`src/rtl/baud_serial_tx_pkg.sv`:
```
// Shared state encoding and line-level constants for the baud-referenced serial transmitter.
// Latency: n/a (types only). Backpressure: n/a.
package baud_serial_tx_pkg;

  typedef enum logic [2:0] {
    IDLE,
    START,
    DATA,
    PARITY,
    STOP
  } tx_state_t;

  localparam logic LINE_IDLE = 1'b1;
  localparam logic START_BIT = 1'b0;

endpackage

```
`src/rtl/baud_tick_detect.sv`:
```
// Rising-edge detector on the generator square wave, sampled as data in the Clock domain.
// Latency: tick is combinational from BaudClk, one cycle wide. Backpressure: none.
module baud_tick_detect (
  input  logic Clock,
  input  logic Reset,
  input  logic BaudClk,
  output logic tick
);

  logic baud_q;

  always_ff @(posedge Clock or negedge Reset) begin
    if (!Reset) begin
      baud_q <= 1'b0;
    end else begin
      baud_q <= BaudClk;
    end
  end

  assign tick = BaudClk & ~baud_q;

endmodule

```
`src/rtl/baud_serial_tx.sv`:
```
// LSB-first start/data/parity/stop serializer paced by BaudClk ticks, one-entry holding register.
// Latency: frame starts on first tick after accept. Backpressure: TxReady low while holding register full.
module baud_serial_tx
  import baud_serial_tx_pkg::*;
#(
  parameter int DATA_BITS  = 8,
  parameter int STOP_BITS  = 1,
  parameter int PARITY_EN  = 0,
  parameter int PARITY_ODD = 0
) (
  input  logic                 Clock,
  input  logic                 Reset,
  input  logic                 BaudClk,
  input  logic [DATA_BITS-1:0] TxData,
  input  logic                 TxValid,
  output logic                 TxReady,
  output logic                 TxOut,
  output logic                 Busy
);

  localparam int CW = $clog2(DATA_BITS + 1);

  tx_state_t            state;
  tx_state_t            state_nxt;
  logic                 tick;
  logic                 accept;
  logic                 load;
  logic                 hold_full;
  logic                 hold_full_nxt;
  logic                 par_bit;
  logic                 stop_cnt;
  logic [DATA_BITS-1:0] hold_dat;
  logic [DATA_BITS-1:0] shift;
  logic [CW-1:0]        bit_cnt;

  baud_tick_detect u_tick (
    .Clock  (Clock),
    .Reset  (Reset),
    .BaudClk(BaudClk),
    .tick   (tick)
  );

  assign accept = TxValid && TxReady;

  always_comb begin
    state_nxt = state;
    load      = 1'b0;
    if (tick) begin
      case (state)
        IDLE: begin
          if (hold_full) begin
            state_nxt = START;
            load      = 1'b1;
          end
        end
        START:  state_nxt = DATA;
        DATA: begin
          if (bit_cnt == CW'(DATA_BITS)) begin
            state_nxt = (PARITY_EN != 0) ? PARITY : STOP;
          end
        end
        PARITY: state_nxt = STOP;
        STOP: begin
          if (stop_cnt == 1'(STOP_BITS - 1)) begin
            // A waiting byte chains straight into the next start bit.
            if (hold_full) begin
              state_nxt = START;
              load      = 1'b1;
            end else begin
              state_nxt = IDLE;
            end
          end
        end
        default: state_nxt = IDLE;
      endcase
    end
    hold_full_nxt = load ? 1'b0 : (accept ? 1'b1 : hold_full);
  end

  always_ff @(posedge Clock or negedge Reset) begin
    if (!Reset) begin
      state     <= IDLE;
      hold_full <= 1'b0;
      hold_dat  <= '0;
      shift     <= '0;
      bit_cnt   <= '0;
      stop_cnt  <= 1'b0;
      par_bit   <= 1'b0;
      TxOut     <= LINE_IDLE;
      TxReady   <= 1'b1;
      Busy      <= 1'b0;
    end else begin
      state     <= state_nxt;
      hold_full <= hold_full_nxt;
      TxReady   <= ~hold_full_nxt;
      Busy      <= (state_nxt != IDLE) || hold_full_nxt;
      if (accept) begin
        hold_dat <= TxData;
      end
      if (load) begin
        shift   <= hold_dat;
        par_bit <= (^hold_dat) ^ 1'(PARITY_ODD);
      end
      if (tick) begin
        bit_cnt  <= '0;
        stop_cnt <= 1'b0;
        case (state_nxt)
          START:  TxOut <= START_BIT;
          DATA: begin
            TxOut   <= shift[0];
            shift   <= shift >> 1;
            bit_cnt <= (state == DATA) ? bit_cnt + CW'(1) : CW'(1);
          end
          PARITY: TxOut <= par_bit;
          STOP: begin
            TxOut    <= LINE_IDLE;
            stop_cnt <= (state == STOP) ? ~stop_cnt : 1'b0;
          end
          default: TxOut <= LINE_IDLE;
        endcase
      end
    end
  end

endmodule

```
`config.mk`:
```
export PLATFORM = ihp-sg13g2
export DESIGN_NAME = baud_serial_tx
export DESIGN_NICKNAME = d
export VERILOG_FILES = /design/src/rtl/baud_serial_tx_pkg.sv /design/src/rtl/baud_tick_detect.sv /design/src/rtl/baud_serial_tx.sv
export SDC_FILE = /design/constraint.sdc
export NUM_CORES = 1
export LEC_CHECK = 0
export BUFFER_PORTS_ARGS = -buffer_cell sg13g2_buf_4
export CAP_MARGIN = 20
export CORE_UTILIZATION = 57
export CTS_BUF_LIST = sg13g2_buf_4 sg13g2_buf_8 sg13g2_buf_16
export DETAILED_ROUTE_END_ITERATION = 12
export GPL_TIMING_DRIVEN = 1
export PLACE_DENSITY = 0.92
export SYNTH_ARGS = -nofsm -noshare
export SYNTH_HDL_FRONTEND = slang
export SYNTH_SLANG_ARGS = --single-unit
```
`constraint.sdc`:
```
create_clock -name Clock -period 1.1 [get_ports Clock]
set_input_delay 0.165 -clock Clock [delete_from_list [all_inputs] [get_ports Clock]]
set_output_delay 0.165 -clock Clock [all_outputs]
set_load 0.01 [all_outputs]
```
**Word-level counts from Yosys, hierarchy flattened**

Cells that the tools add are included.

- Register bits: 30
- Bits of input ports: 12
- Output and inout bits: 3
- Logic and storage cells: 50

- Add/sub/neg operators: 1
- Eq/ne operators: 9
- Mux-type cells: 20
- Bitwise operators: 4
- Reduce and logical (&&, ||, !) cells: 5

Operators with widths:

| cell | count |
|---|---|
| 8-bit 2-to-1 mux | 3 |
| 3-bit one-hot mux with 5 select lines | 1 |
| 3-bit by 2-bit == test with 1-bit output (second input constant) | 4 |
| 3-bit 2-to-1 mux | 4 |
| 1-bit 2-to-1 mux | 8 |
| 4-bit 2-to-1 mux | 2 |
| 8-bit XOR reduction | 1 |
| 3-bit by 1-bit == test with 1-bit output (second input constant) | 2 |
| 3-bit == test (second input constant) | 2 |
| 4-bit by 1-bit adder with 4-bit output (second input constant) | 1 |
| 4-bit == test (second input constant) | 1 |
| 3-bit zero test | 1 |
| 1-bit NOT | 3 |
| 1-bit one-hot mux with 3 select lines | 1 |
| 3-bit nonzero test | 1 |
| 1-bit one-hot mux with 2 select lines | 1 |
| 1-bit bitwise AND | 1 |
| 1-bit logical AND | 1 |
| 1-bit logical OR | 1 |

**Longest topological paths before layout**

Gate-level depths: netlist of run 1.

- Depth after elaboration: 7
- Mapped depth: 7
- Gate-level depth less buffers: 5

**Modules after synthesis**

A second synthesis of run 1 with hierarchy kept.

- Cells, all modules: 119
- Area, all modules: 2,480.2 µm²

Modules (own cells, without submodules):

| module | instances | cells an instance | area each (µm²) | seq. area each (µm²) |
|---|---|---|---|---|
| baud_serial_tx | 1 | 117 | 2,418.5 | 1,371.7 |
| baud_tick_detect | 1 | 2 | 61.7 | 49.0 |

**Least setup slack after synthesis of run 1**

Ideal clock, no wire load.

- Path type: reg-to-reg
- Start point: reg state[0]
- End point: reg shift[0]
- Arrival: 810 ps
- Slack: 169 ps
- Stages on the path, launching flop included: 7
- Buffers on the path: 2
- Period minus slack after synthesis: 931 ps
- Cells stage by stage: dfrbpq_1 -> nor2_1 -> nand4_1 -> buf_4 -> buf_16 -> mux2_1 -> mux2_1

- Cells in the longest elaborated chain, start to end: 6

Ends and longest elaborated chain:

| element | RTL line | text |
|---|---|---|
| from (decl) | baud_serial_tx.sv:23 | `tx_state_t state;` |
| from (signal assigned) | baud_serial_tx.sv:93 | `state <= state_nxt;` |
| 3-bit == test (tied with other cells) | baud_serial_tx.sv:49 | `case (state)` |
| 3-bit one-hot mux with 5 select lines or 1-bit one-hot mux with 2 select lines (tied branches) | baud_serial_tx.sv:49 |  |
| 3-bit 2-to-1 mux or 1-bit 2-to-1 mux (tied branches) | baud_serial_tx.sv:48 | `if (tick) begin` |
| 3-bit by 2-bit == test with 1-bit output or 8-bit 2-to-1 mux (tied branches) | baud_serial_tx.sv:107, baud_serial_tx.sv:100 |  |
| 8-bit 2-to-1 mux | baud_serial_tx.sv:107 | `case (state_nxt)` |
| 8-bit 2-to-1 mux (*) | baud_serial_tx.sv:104 | `if (tick) begin` |
| to (signal assigned) | baud_serial_tx.sv:101 | `shift <= hold_dat;` |
| to (signal assigned) | baud_serial_tx.sv:111 | `shift <= shift >> 1;` |
| to (decl) | baud_serial_tx.sv:33 | `logic [DATA_BITS-1:0] shift;` |

Mark *: on every way between the ends. The rest lies on a longest branch, timed or not.
A chain may end at the register's enable or synchronous reset.

**Worst setup path in the final report of run 1**

- Start point: reg u_tick.baud_q
- End point: reg shift[0]

- Cells in the longest elaborated chain, start to end: 6

Ends and longest elaborated chain:

| element | RTL line | text |
|---|---|---|
| from (decl) | baud_tick_detect.sv:10 | `logic baud_q;` |
| from (signal assigned) | baud_tick_detect.sv:16 | `baud_q <= BaudClk;` |
| 1-bit NOT (*) | baud_tick_detect.sv:20 | `assign tick = BaudClk & ~baud_q;` |
| 1-bit bitwise AND (*) | baud_tick_detect.sv:20 |  |
| 3-bit 2-to-1 mux or 1-bit 2-to-1 mux (tied branches) | baud_serial_tx.sv:48 |  |
| 3-bit by 2-bit == test with 1-bit output or 8-bit 2-to-1 mux (tied branches) | baud_serial_tx.sv:107, baud_serial_tx.sv:100 |  |
| 8-bit 2-to-1 mux | baud_serial_tx.sv:107 |  |
| 8-bit 2-to-1 mux (*) | baud_serial_tx.sv:104 |  |

Marks and branches as above.

==> impl_metrics.csv, run 1 <==
group,metric,value,unit
final_layout,antenna_cells,0,
final_layout,most-common-layout-cells,"dfrbpq_1, buf_4, mux2_1",
floorplan,chipWidth,103,um
timing,min_period_over_period,93.5,%
timing,layout_setup_ws,71.8,ps
timing,slew_violations,0,
routing,avgViaCountPerCell,6.12,
pwr,worst_ir_drop_vdd,0.0142,V
clock_network,cts.repair.resized,0,
timing,fmax,973,MHz
critical_path,cp.arrival,1120,ps
routing,detailedRoute.firstIterationViolations,67,
timing,finalSetupViolCount,0,
clock_network,cts_root_buffer,"buf_4",
clock_network,cts_tree,"done",
critical_path,critical_path.startpoint,"u_tick.baud_q",
final_layout,final_nets,169,
critical_path,cp_launch_type,"flop",
global_route,grt_max_degree,9,
routing,final_routed_wirelength_across_all_metal_layers,3720,um
synthesis,ys_seq_elements,30,
critical_path,timing.critical_path.fanout_max,8,
timing,fanout_violations,0,
clock_network,cts.sink_count,30,
clock_network,cts.path.max_buffers,2,
critical_path,crit_path_top_delay_cell,"nand2b_1",
global_route,via_count_of_the_first_global_routing_pass,1016,
pwr,power_per_cell_area,1170,nW/um2
final_layout,syn_to_final_growth,15.0,%
critical_path,setup.worst_path.class,"flop to flop",
floorplan,floorplan.initialDensity,60.2,%
floorplan,die_y_extent,103,um
synthesis,yosys_warns,1,
synthesis,ys_seq_area_share,56.6,%
routing,route.antenna.remaining_nets,0,
timing,fin_worst_skew,6.49,ps
floorplan,num_rows,17,
place,dp_worst_setup_slack,54.5,ps
pwr,power.static_leakage,105,nW
synthesis,postSynthCellCount,122,
synthesis,synth.cell_area,2600,um2
status,status,"finished clean",
final_layout,layout-drive-gt1-share,20.4,%
critical_path,critPathCaptureType,"flop",
timing,timing.hold.ws,43.2,ps
clock_network,cts-htree-levels,3,
global_route,global_route_wire_length_before_repair,6120,um
synthesis,post_synth_num_cell_types,25,
global_route,grt_antenna_before_repair,0,
timing,finalWorstPathRequiredPeriod,1030,ps
global_route,overall_global_routing_resource_usage,5.45,%
synthesis,synthesis.area_per_instance,21.3,um2
routing,number_of_detailed_routing_iterations_run_before_antenna_repair,4,
clock_network,clk_pin_slew_worst_paths,40,ps
place,dp.final_hpwl,2820,um
routing,detailroute.via_count,961,
critical_path,reg2reg_from,"u_tick.baud_q",
timing,worst-slew-pin-transition,200,ps
clock_network,cts_inserted_buffers,9,
floorplan,core_area,4320,um2
timing,slew_headroom,92.0,%
floorplan,design.portCount,15,
final_layout,leading_cell_type_in_the_layout_fill_and_taps_excluded,"dfrbpq_1",
timing,final_hold_viol_count,0,
floorplan,dieArea,10500,um2
hold_path,min-delay-path-class,"input pin to flop",
hold_path,worst_hold_path_startpoint,"BaudClk",
place,globalplace.congestion,0.470,
routing,drt-wirelength-per-cell,23.7,um
critical_path,critical_path_required,1190,ps
critical_path,cp_slowest_stage_delay,200,ps
global_route,globalRouteOverflowTotal,0,
routing,drc_errors,0,
synthesis,mappedNetlistNets,134,
critical_path,timing.critical_path.cells,"nand2b_1 > nor4_2 > a21oi_2 > buf_4 > mux2_1",
floorplan,n_tap_cell,0,
clock_network,insertion_delay,210,ps
place,numPortBuffers,14,
run,drv_cap,0,
power breakdown:
group | internal [mW] | switching, mW | total [mW]
Clock | 0.304 | 0.259 | 0.563
Sequential | 1.94 | 0.188 | 2.13
Combinational | 0.482 | 0.328 | 0.809
state kept, by name, indices dropped and copies added (netlist names):
name           count
shift              8
state              3
u_tick.baud_q      1
par_bit            1
TxReady            1
hold_full          1
hold_dat           8
TxOut              1
stop_cnt           1
Busy               1
bit_cnt            4
worst max-delay path: cells and delay by family, from the launching register on:
| kind | cells | cell delay, ps |
|---|---|---|
| AOI/OAI and AO/OA | 1 | 80 |
| buffers and inverters | 1 | 120 |
| DFF | 1 | 190 |
| muxes | 1 | 140 |
| and+or+nand+nor | 2 | 380 |
path summary, 6_finish.rpt:
path / endpoint / slack (ps) / depth (start not counted)
hold reg to reg: TxOut / 290 / 2
setup / recovery: shift[0] / 70 / 5
setup reg to reg: shift[0] / 70 / 5
hold / removal: u_tick.baud_q / 40 / 1
max in group asynchronous: hold_dat[6] / 680 / 2
min in group asynchronous: hold_full / 160 / 1
final cells by class:
| cell class | count | area [um2] |
|---|---|---|
| clock buffers | 9 | 131 |
| clock inverters | 2 | 10.9 |
| fillers | 194 | 1330 |
| inverters | 8 | 43.5 |
| multi-input cells | 80 | 1000 |
| flip-flops and latches | 30 | 1470 |
| repair buffers | 28 | 330 |
per-stage QoR:
| step | cells | total power, mW | utilization [%] | TNS (ps) | instance area (um2) |
|---|---|---|---|---|---|
| floorplan | 122 | 2.71 | - | 0 | 2600 |
| global placement | 145 | 2.91 | 65.7 | 0 | 2840 |
| detailed placement | 145 | 2.96 | 65.7 | 0 | 2840 |
| CTS | 156 | 3.52 | 69.0 | 0 | 2980 |
| global route | 157 | 3.67 | 69.2 | -6.63 | 2990 |
| finish | 157 | 3.50 | 69.2 | 0 | 2990 |
timing repair:
item | 4_1_cts | 5_1_grt
setup endpoints to repair | 0 | 2
hold buffers | 0 | 0
setup buffers | 0 | 1
synth_stat cells:
cell / n / area share (%)
dfrbpq_1: 30 / 57
mux2_1: 23 / 16
inv_1: 8 / 1.7
nand2_1: 8 / 2.2
xnor2_1: 7 / 3.9
o21ai_1: 6 / 2.1
a21o_1: 4 / 2.0
a21oi_1: 4 / 1.4
nor2_1: 4 / 1.1
nor2b_1: 4 / 1.4
and2_1: 3 / 1.0
nand3_1: 3 / 1.0
nor3_1: 3 / 1.0
buf_4: 2 / 1.1
nand2b_1: 2 / 0.70
nand4_1: 2 / 0.84
a21oi_2: 1 / 0.56
a221oi_1: 1 / 0.56
a22oi_1: 1 / 0.42
and3_1: 1 / 0.49
buf_1: 1 / 0.28
buf_16: 1 / 1.7
nor2_2: 1 / 0.42
nor2b_2: 1 / 0.49
nor4_2: 1 / 0.84
cells by family (layout without fill, tap and decap cells):
kind of cell,after synthesis,count (layout),share of synthesized area (%)
mux,23,23,16.1
simple gates,33,33,11.7
xor+xnor,7,7,3.91
buf+inv,12,47,4.82
flops,30,30,56.6
compound gates,17,17,6.98
metal layers:
layer / wire length [um] / share of wire, % / GRT usage (%)
Metal2: 2140 / 57 / 14.6
Metal5: 0 / 0 / 0
Metal4: 28 / 0.75 / 0
Metal3: 1560 / 42 / 8.05
(Power assumes the default switching activity.)
==> run 2: changes to the inputs <==
Settings changed: CORE_UTILIZATION 57 to 45, CTS_CLUSTER_DIAMETER set to 40, PLACE_DENSITY 0.92 to 0.77.
==> run 2 against run 1 <==
Combinational power grew 1%. Total power shrank 0.33%. Fmax grew 2.4%. Sequential cell count unchanged. Clock skew decreased by 2.7 ps. Critical path depth did not move. Core utilization decreased by 14 points. Hold slack better by 5.6 ps. Non-clock buffer count unchanged. Sequential share of layout area is 0.060 points lower. Final cell count is the same. Critical path type unchanged. Critical endpoint is now shift[5].
==> impl_metrics.csv, run 2 (synthesis results as in run 1) <==
group,metric,value,unit
status,status,"finished clean",
final_layout,seqCellArea,1470,um2
routing,detailroute.wirelength.metal4,31,um
pwr,share_comb_of_total_power,23.5,%
timing,fin_worst_skew,3.76,ps
clock_network,insertion_delay,210,ps
hold_path,min-delay-path-class,"input pin to flop",
final_layout,antenna_cells,0,
final_layout,final_nets,169,
clock_network,cts_root_buffer,"buf_4",
place,dp.final_hpwl,2850,um
routing,drt-wirelength-per-cell,24.0,um
final_layout,most-common-layout-cells,"dfrbpq_1, buf_4, mux2_1",
critical_path,critPathCaptureType,"flop",
critical_path,crit_path_top_delay_cell,"dfrbpq_1",
clock_network,cts_inserted_buffers,9,
critical_path,cpMostUsedCell,"mux2_1",
clock_network,postCtsHoldBufs,0,
global_route,grt_antenna_before_repair,0,
final_layout,syn_to_final_growth,15.2,%
global_route,via_count_of_the_first_global_routing_pass,1019,
critical_path,timing.critical_path.fanout_max,8,
critical_path,timing.reg2reg.setup_slack,100,ps
timing,finalWorstPathRequiredPeriod,1000,ps
timing,fanout_violations,0,
final_layout,layout-drive-gt1-share,23.6,%
critical_path,critical_path_required,1200,ps
timing,final_hold_viol_count,0,
final_layout,largest_registers,"hold_dat (8), shift (8), bit_cnt (4)",
floorplan,num_rows,19,
pwr,share_clk_of_total_power,15.8,%
clock_network,cts-htree-levels,3,
routing,detailedRoute.firstIterationViolations,49,
timing,slew_violations,0,
floorplan,dieArea,12300,um2
pwr,power.static_leakage,170,nW
final_layout,leading_cell_type_in_the_layout_fill_and_taps_excluded,"dfrbpq_1",
critical_path,cp_slowest_stage_delay,240,ps
run,drv_cap,0,
clock_network,cts_tree,"done",
critical_path,setup.worst_path.class,"flop to flop",
timing,finalSetupViolCount,0,
critical_path,worstRegToRegCells,5,
pwr,worst_ir_drop_vdd,0.0123,V
floorplan,core_area,5410,um2
routing,route.antenna.remaining_nets,0,
hold_path,whs_endpoint,"u_tick.baud_q",
routing,route.metal3.wl,1590,um
critical_path,timing.critical_path.buf_inv,1,
clock_network,cts.sink_count,30,
pwr,power_per_cell_area,1170,nW/um2
floorplan,n_tap_cell,0,
critical_path,reg2reg_to,"shift[5]",
pwr,power.net_switching,0.762,mW
place,globalplace.congestion,0.471,
critical_path,cp.arrival,1100,ps
critical_path,timing.critical_path.max_delay_family,"multiplexers",
pwr,sequentialPowerShare,60.7,%
timing,layout_setup_ws,96.2,ps
place,dp_worst_setup_slack,25.7,ps
floorplan,design.portCount,15,
critical_path,timing.critical_path.cells,"nor2_2 > nand4_1 > buf_2 > mux2_1 > mux2_1",
final_layout,fill_cells,292,
routing,detail_route.wirelength.metal2,2150,um
global_route,grt_max_degree,9,
pwr,internal-power,2.73,mW
pwr,power.switching_fraction,21.8,%
global_route,globalRouteOverflowTotal,0,
floorplan,floorplan.initialDensity,48.0,%
global_route,global_route_wire_length_before_repair,6310,um
critical_path,reg2reg_from,"state[0]",
timing,rsz0062_at_grt,"no",
routing,detailroute.via_count,953,
hold_path,whs_path_depth,1,
timing,fmax,996,MHz
place,numPortBuffers,14,
routing,final_routed_wirelength_across_all_metal_layers,3770,um
floorplan,die_y_extent,111,um
floorplan,chipWidth,111,um
routing,drc_errors,0,
final_layout,footprint_of_the_multi_input_gates,1010,um2
timing,timing.setup.tns,0,ps
critical_path,critical_path_depth,5,
hold_path,worst_hold_path_startpoint,"BaudClk",
routing,number_of_detailed_routing_iterations_run_before_antenna_repair,4,
timing,slew_headroom,92.3,%
global_route,overall_global_routing_resource_usage,4.77,%
clock_network,clk_pin_slew_worst_paths,40,ps
timing,min_period_over_period,91.3,%
critical_path,cp_launch_type,"flop",
timing,worst-slew-pin-transition,192,ps
clock_network,cts.path.max_buffers,2,
routing,avgViaCountPerCell,6.07,
==> run 2: cell types whose count changed in the layout (fill, tap and decap cells not counted) <==
cell      previous run  this run
buf_4               26        24
buf_2                2         7
nand2b_1             2         1
nand2b_2             0         1
nor2_2               1         2
nor2_1               4         3
buf_1                9         6
==> run 2: worst max path at each step <==
| stage | start | endpoint | slack [ps] |
|---|---|---|---|
| after floorplan | state[0] | shift[0] | 170 |
| after CTS | u_tick.baud_q | TxOut | 40 |
| after global placement | BaudClk | TxOut | 70 |
| after detailed placement | BaudClk | TxOut | 30 |
| after global routing | state[0] | TxOut | 3 |
| final | state[0] | shift[5] | 100 |
==> run 2: per-layer routing <==
metal / GRT usage (%) / part of all wire (%)
Metal5: 0 / 0
Metal4: 0 / 0.82
Metal3: 7.13 / 42
Metal2: 12.7 / 57
==> run 2: final cells by class <==
type | count | area share [%]
multi-input combinational | 80 | 33.8
timing repair buffer | 28 | 10.9
sequential | 30 | 49.1
clock inverter | 2 | 0.364
inverter | 8 | 1.46
clock buffer | 9 | 4.37
==> run 2: worst reg2reg max path, stage by stage (launching register included) <==
cell      delay [ps]
dfrbpq_1         240
nor2_2            90
nand4_1          140
buf_2            170
mux2_1           150
mux2_1           110
==> run 2: per-stage QoR <==
step | total power, mW | instance area, um2 | std cells | hold WS, ps | utilization [%]
after floorplan | 2.71 | 2600 | 122 | 197 | -
after global placement | 2.92 | 2830 | 145 | 263 | 52.3
after detailed placement | 2.95 | 2830 | 145 | 265 | 52.3
after CTS | 3.51 | 2970 | 156 | 39.3 | 54.9
after global routing | 3.68 | 2990 | 157 | 22.4 | 55.3
final | 3.49 | 2990 | 157 | 48.9 | 55.3
==> run 2: power groups by stage <==
stage	Sequential (mW)	Clock [mW]	Combinational [mW]
finish	2.12	0.551	0.820
global route	2.15	0.622	0.900
CTS	2.12	0.568	0.822
detailed placement	2.14	0	0.815
global placement	2.13	0	0.793
floorplan	2.09	0	0.623
==> run 2: timing repair <==
item / in CTS / in global routing
endpoints found under the setup margin: 0 / 10
resized for setup: 0 / 3
setup buffers: 0 / 1
==> run 3: changes to the inputs <==
Settings changed: MAX_ROUTING_LAYER set to Metal4.
==> run 3 against run 2 <==
Global-route usage grew 1.9 points. Critical path depth is 1 higher. Largest cell class unchanged. Hold slack barely moved. Final cell count unchanged. Worst setup slack worse by 1.5 ps. Count of clock-buffer cells in the layout unchanged. Final area stayed put. Wire length grew 0.11%. Critical endpoint is now TxOut. Combinational power barely moved.
==> impl_metrics.csv, run 3 (synthesis results as in run 1) <==
group,metric,value,unit
floorplan,chipWidth,111,um
place,dp.final_hpwl,2850,um
global_route,overall_global_routing_resource_usage,6.68,%
final_layout,largest_registers,"hold_dat (8), shift (8), bit_cnt (4)",
critical_path,cp_slowest_stage_delay,240,ps
timing,slew_headroom,92.3,%
place,numPortBuffers,14,
routing,drt-wirelength-per-cell,24.1,um
floorplan,die_y_extent,111,um
critical_path,timing.critical_path.fanout_max,7,
critical_path,reg2reg_from,"state[0]",
clock_network,cts-htree-levels,3,
routing,number_of_detailed_routing_iterations_run_before_antenna_repair,4,
status,status,"finished clean",
pwr,sequentialPowerShare,60.7,%
critical_path,timing.critical_path.buf_inv,1,
routing,detailedRoute.firstIterationViolations,57,
critical_path,reg2reg_to,"TxOut",
place,post-place-cells,145,
critical_path,setup.worst_path.class,"flop to flop",
clock_network,cts.path.max_buffers,2,
final_layout,most-common-layout-cells,"dfrbpq_1, buf_4, mux2_1",
timing,final_hold_viol_count,0,
pwr,share_clk_of_total_power,15.8,%
clock_network,clk_pin_slew_worst_paths,40,ps
global_route,globalRouteOverflowTotal,0,
global_route,via_count_of_the_first_global_routing_pass,1032,
timing,finalSetupViolCount,0,
hold_path,whs_endpoint,"u_tick.baud_q",
critical_path,crit_path_top_delay_cell,"dfrbpq_1",
final_layout,fill_cells,292,
critical_path,critPathCaptureType,"flop",
critical_path,timing.critical_path.max_delay_family,"compound AO/OA/AOI/OAI gates",
floorplan,design.portCount,15,
critical_path,worstRegToRegCells,6,
final_layout,final_nets,169,
timing,rsz0062_at_grt,"no",
clock_network,cts_root_buffer,"buf_4",
timing,timing.setup.tns,0,ps
timing,fanout_violations,0,
timing,min_period_over_period,91.4,%
final_layout,finish.cell_count_without_fillers,157,
hold_path,min-delay-path-class,"input pin to flop",
run,drv_cap,0,
final_layout,layout-drive-gt1-share,23.6,%
final_layout,finalCoreUtilization,55.3,%
pwr,power_per_cell_area,1170,nW/um2
final_layout,leading_cell_type_in_the_layout_fill_and_taps_excluded,"dfrbpq_1",
hold_path,worst_hold_path_startpoint,"BaudClk",
floorplan,floorplan.initialDensity,48.0,%
pwr,worst_ir_drop_vdd,0.0124,V
clock_network,insertion_delay,210,ps
critical_path,cp_launch_type,"flop",
timing,slew_violations,0,
global_route,global_route_wire_length_before_repair,6340,um
pwr,share_comb_of_total_power,23.5,%
routing,route.antenna.remaining_nets,0,
place,globalplace.congestion,0.582,
pwr,power.static_leakage,170,nW
critical_path,critical_path_required,1200,ps
pwr,power.net_switching,0.764,mW
pwr,internal-power,2.73,mW
clock_network,cts.sink_count,30,
timing,finalWorstPathRequiredPeriod,1010,ps
routing,final_routed_wirelength_across_all_metal_layers,3780,um
floorplan,n_tap_cell,0,
timing,worst-slew-pin-transition,192,ps
timing,fmax,995,MHz
global_route,grt_antenna_before_repair,0,
routing,detailroute.via_count,960,
clock_network,cts_tree,"done",
routing,avgViaCountPerCell,6.11,
floorplan,num_rows,19,
critical_path,timing.reg2reg.setup_slack,90,ps
pwr,finalPower,3.49,mW
pwr,power.switching_fraction,21.9,%
final_layout,antenna_cells,0,
hold_path,whs_path_depth,1,
floorplan,core_area,5410,um2
clock_network,cts_inserted_buffers,9,
timing,fin_worst_skew,3.90,ps
final_layout,syn_to_final_growth,15.2,%
global_route,grt_max_degree,9,
floorplan,dieArea,12300,um2
critical_path,timing.critical_path.cells,"nor2_2 > nand4_1 > buf_2 > a21o_1 > a21oi_1 > o21ai_1",
critical_path,cp.arrival,1100,ps
routing,drc_errors,0,
[run 3: per-stage QoR]
step / setup slack (ps) / cell area, um2 / hold slack, ps
after floorplan: 169 / 2600 / 197
after global placement: 65.1 / 2830 / 263
after detailed placement: 25.7 / 2830 / 265
after CTS: 44.2 / 2970 / 39.3
after global routing: 2.72 / 2990 / 21.2
final: 94.7 / 2990 / 49.2
[run 3: power groups by stage]
stage,clock network (mW),logic [mW],registers (mW)
after floorplan,0,0.623,2.09
after global placement,0,0.793,2.13
after detailed placement,0,0.815,2.14
after CTS,0.568,0.822,2.12
after global routing,0.623,0.901,2.15
final,0.553,0.822,2.12
[run 3: how the worst max path moves through the flow]
| stage | from | endpoint | slack (ps) | cells past startpoint |
|---|---|---|---|---|
| CTS | u_tick.baud_q | TxOut | 40 | 6 |
| global route | state[0] | TxOut | 3 | 6 |
| detailed placement | BaudClk | TxOut | 30 | 7 |
| finish | state[0] | TxOut | 90 | 6 |
| global placement | BaudClk | TxOut | 70 | 7 |
| floorplan | state[0] | shift[0] | 170 | 6 |
[run 3: repair_timing]
item	in CTS	in global routing
setup buffers	0	1
endpoints found under the setup margin	0	10
hold buffers	0	0
resized for setup	0	3
[run 3: per-layer routing]
layer	vias up	track usage [%]	wire, um
Metal4	0	0	43
Metal3	13	7.16	1600
Metal1	515	-	-
Metal2	432	12.7	2140
Metal5	-	-	0
[run 3: cell type report]
cell class | instances | area, um2 | area share [%]
Clock inverter | 2 | 10.9 | 0.364
Multi-Input combinational cell | 80 | 1010 | 33.8
Clock buffer | 9 | 131 | 4.37
Inverter | 8 | 43.5 | 1.46
Timing Repair Buffer | 28 | 325 | 10.9
Sequential cell | 30 | 1470 | 49.1
[run 3: worst reg2reg max path, delay by kind of cell, from the launching register on]
family          cells  stage delay, ps
flops               1             240
compound gates      3             270
simple gates        2             230
buf+inv             1             150
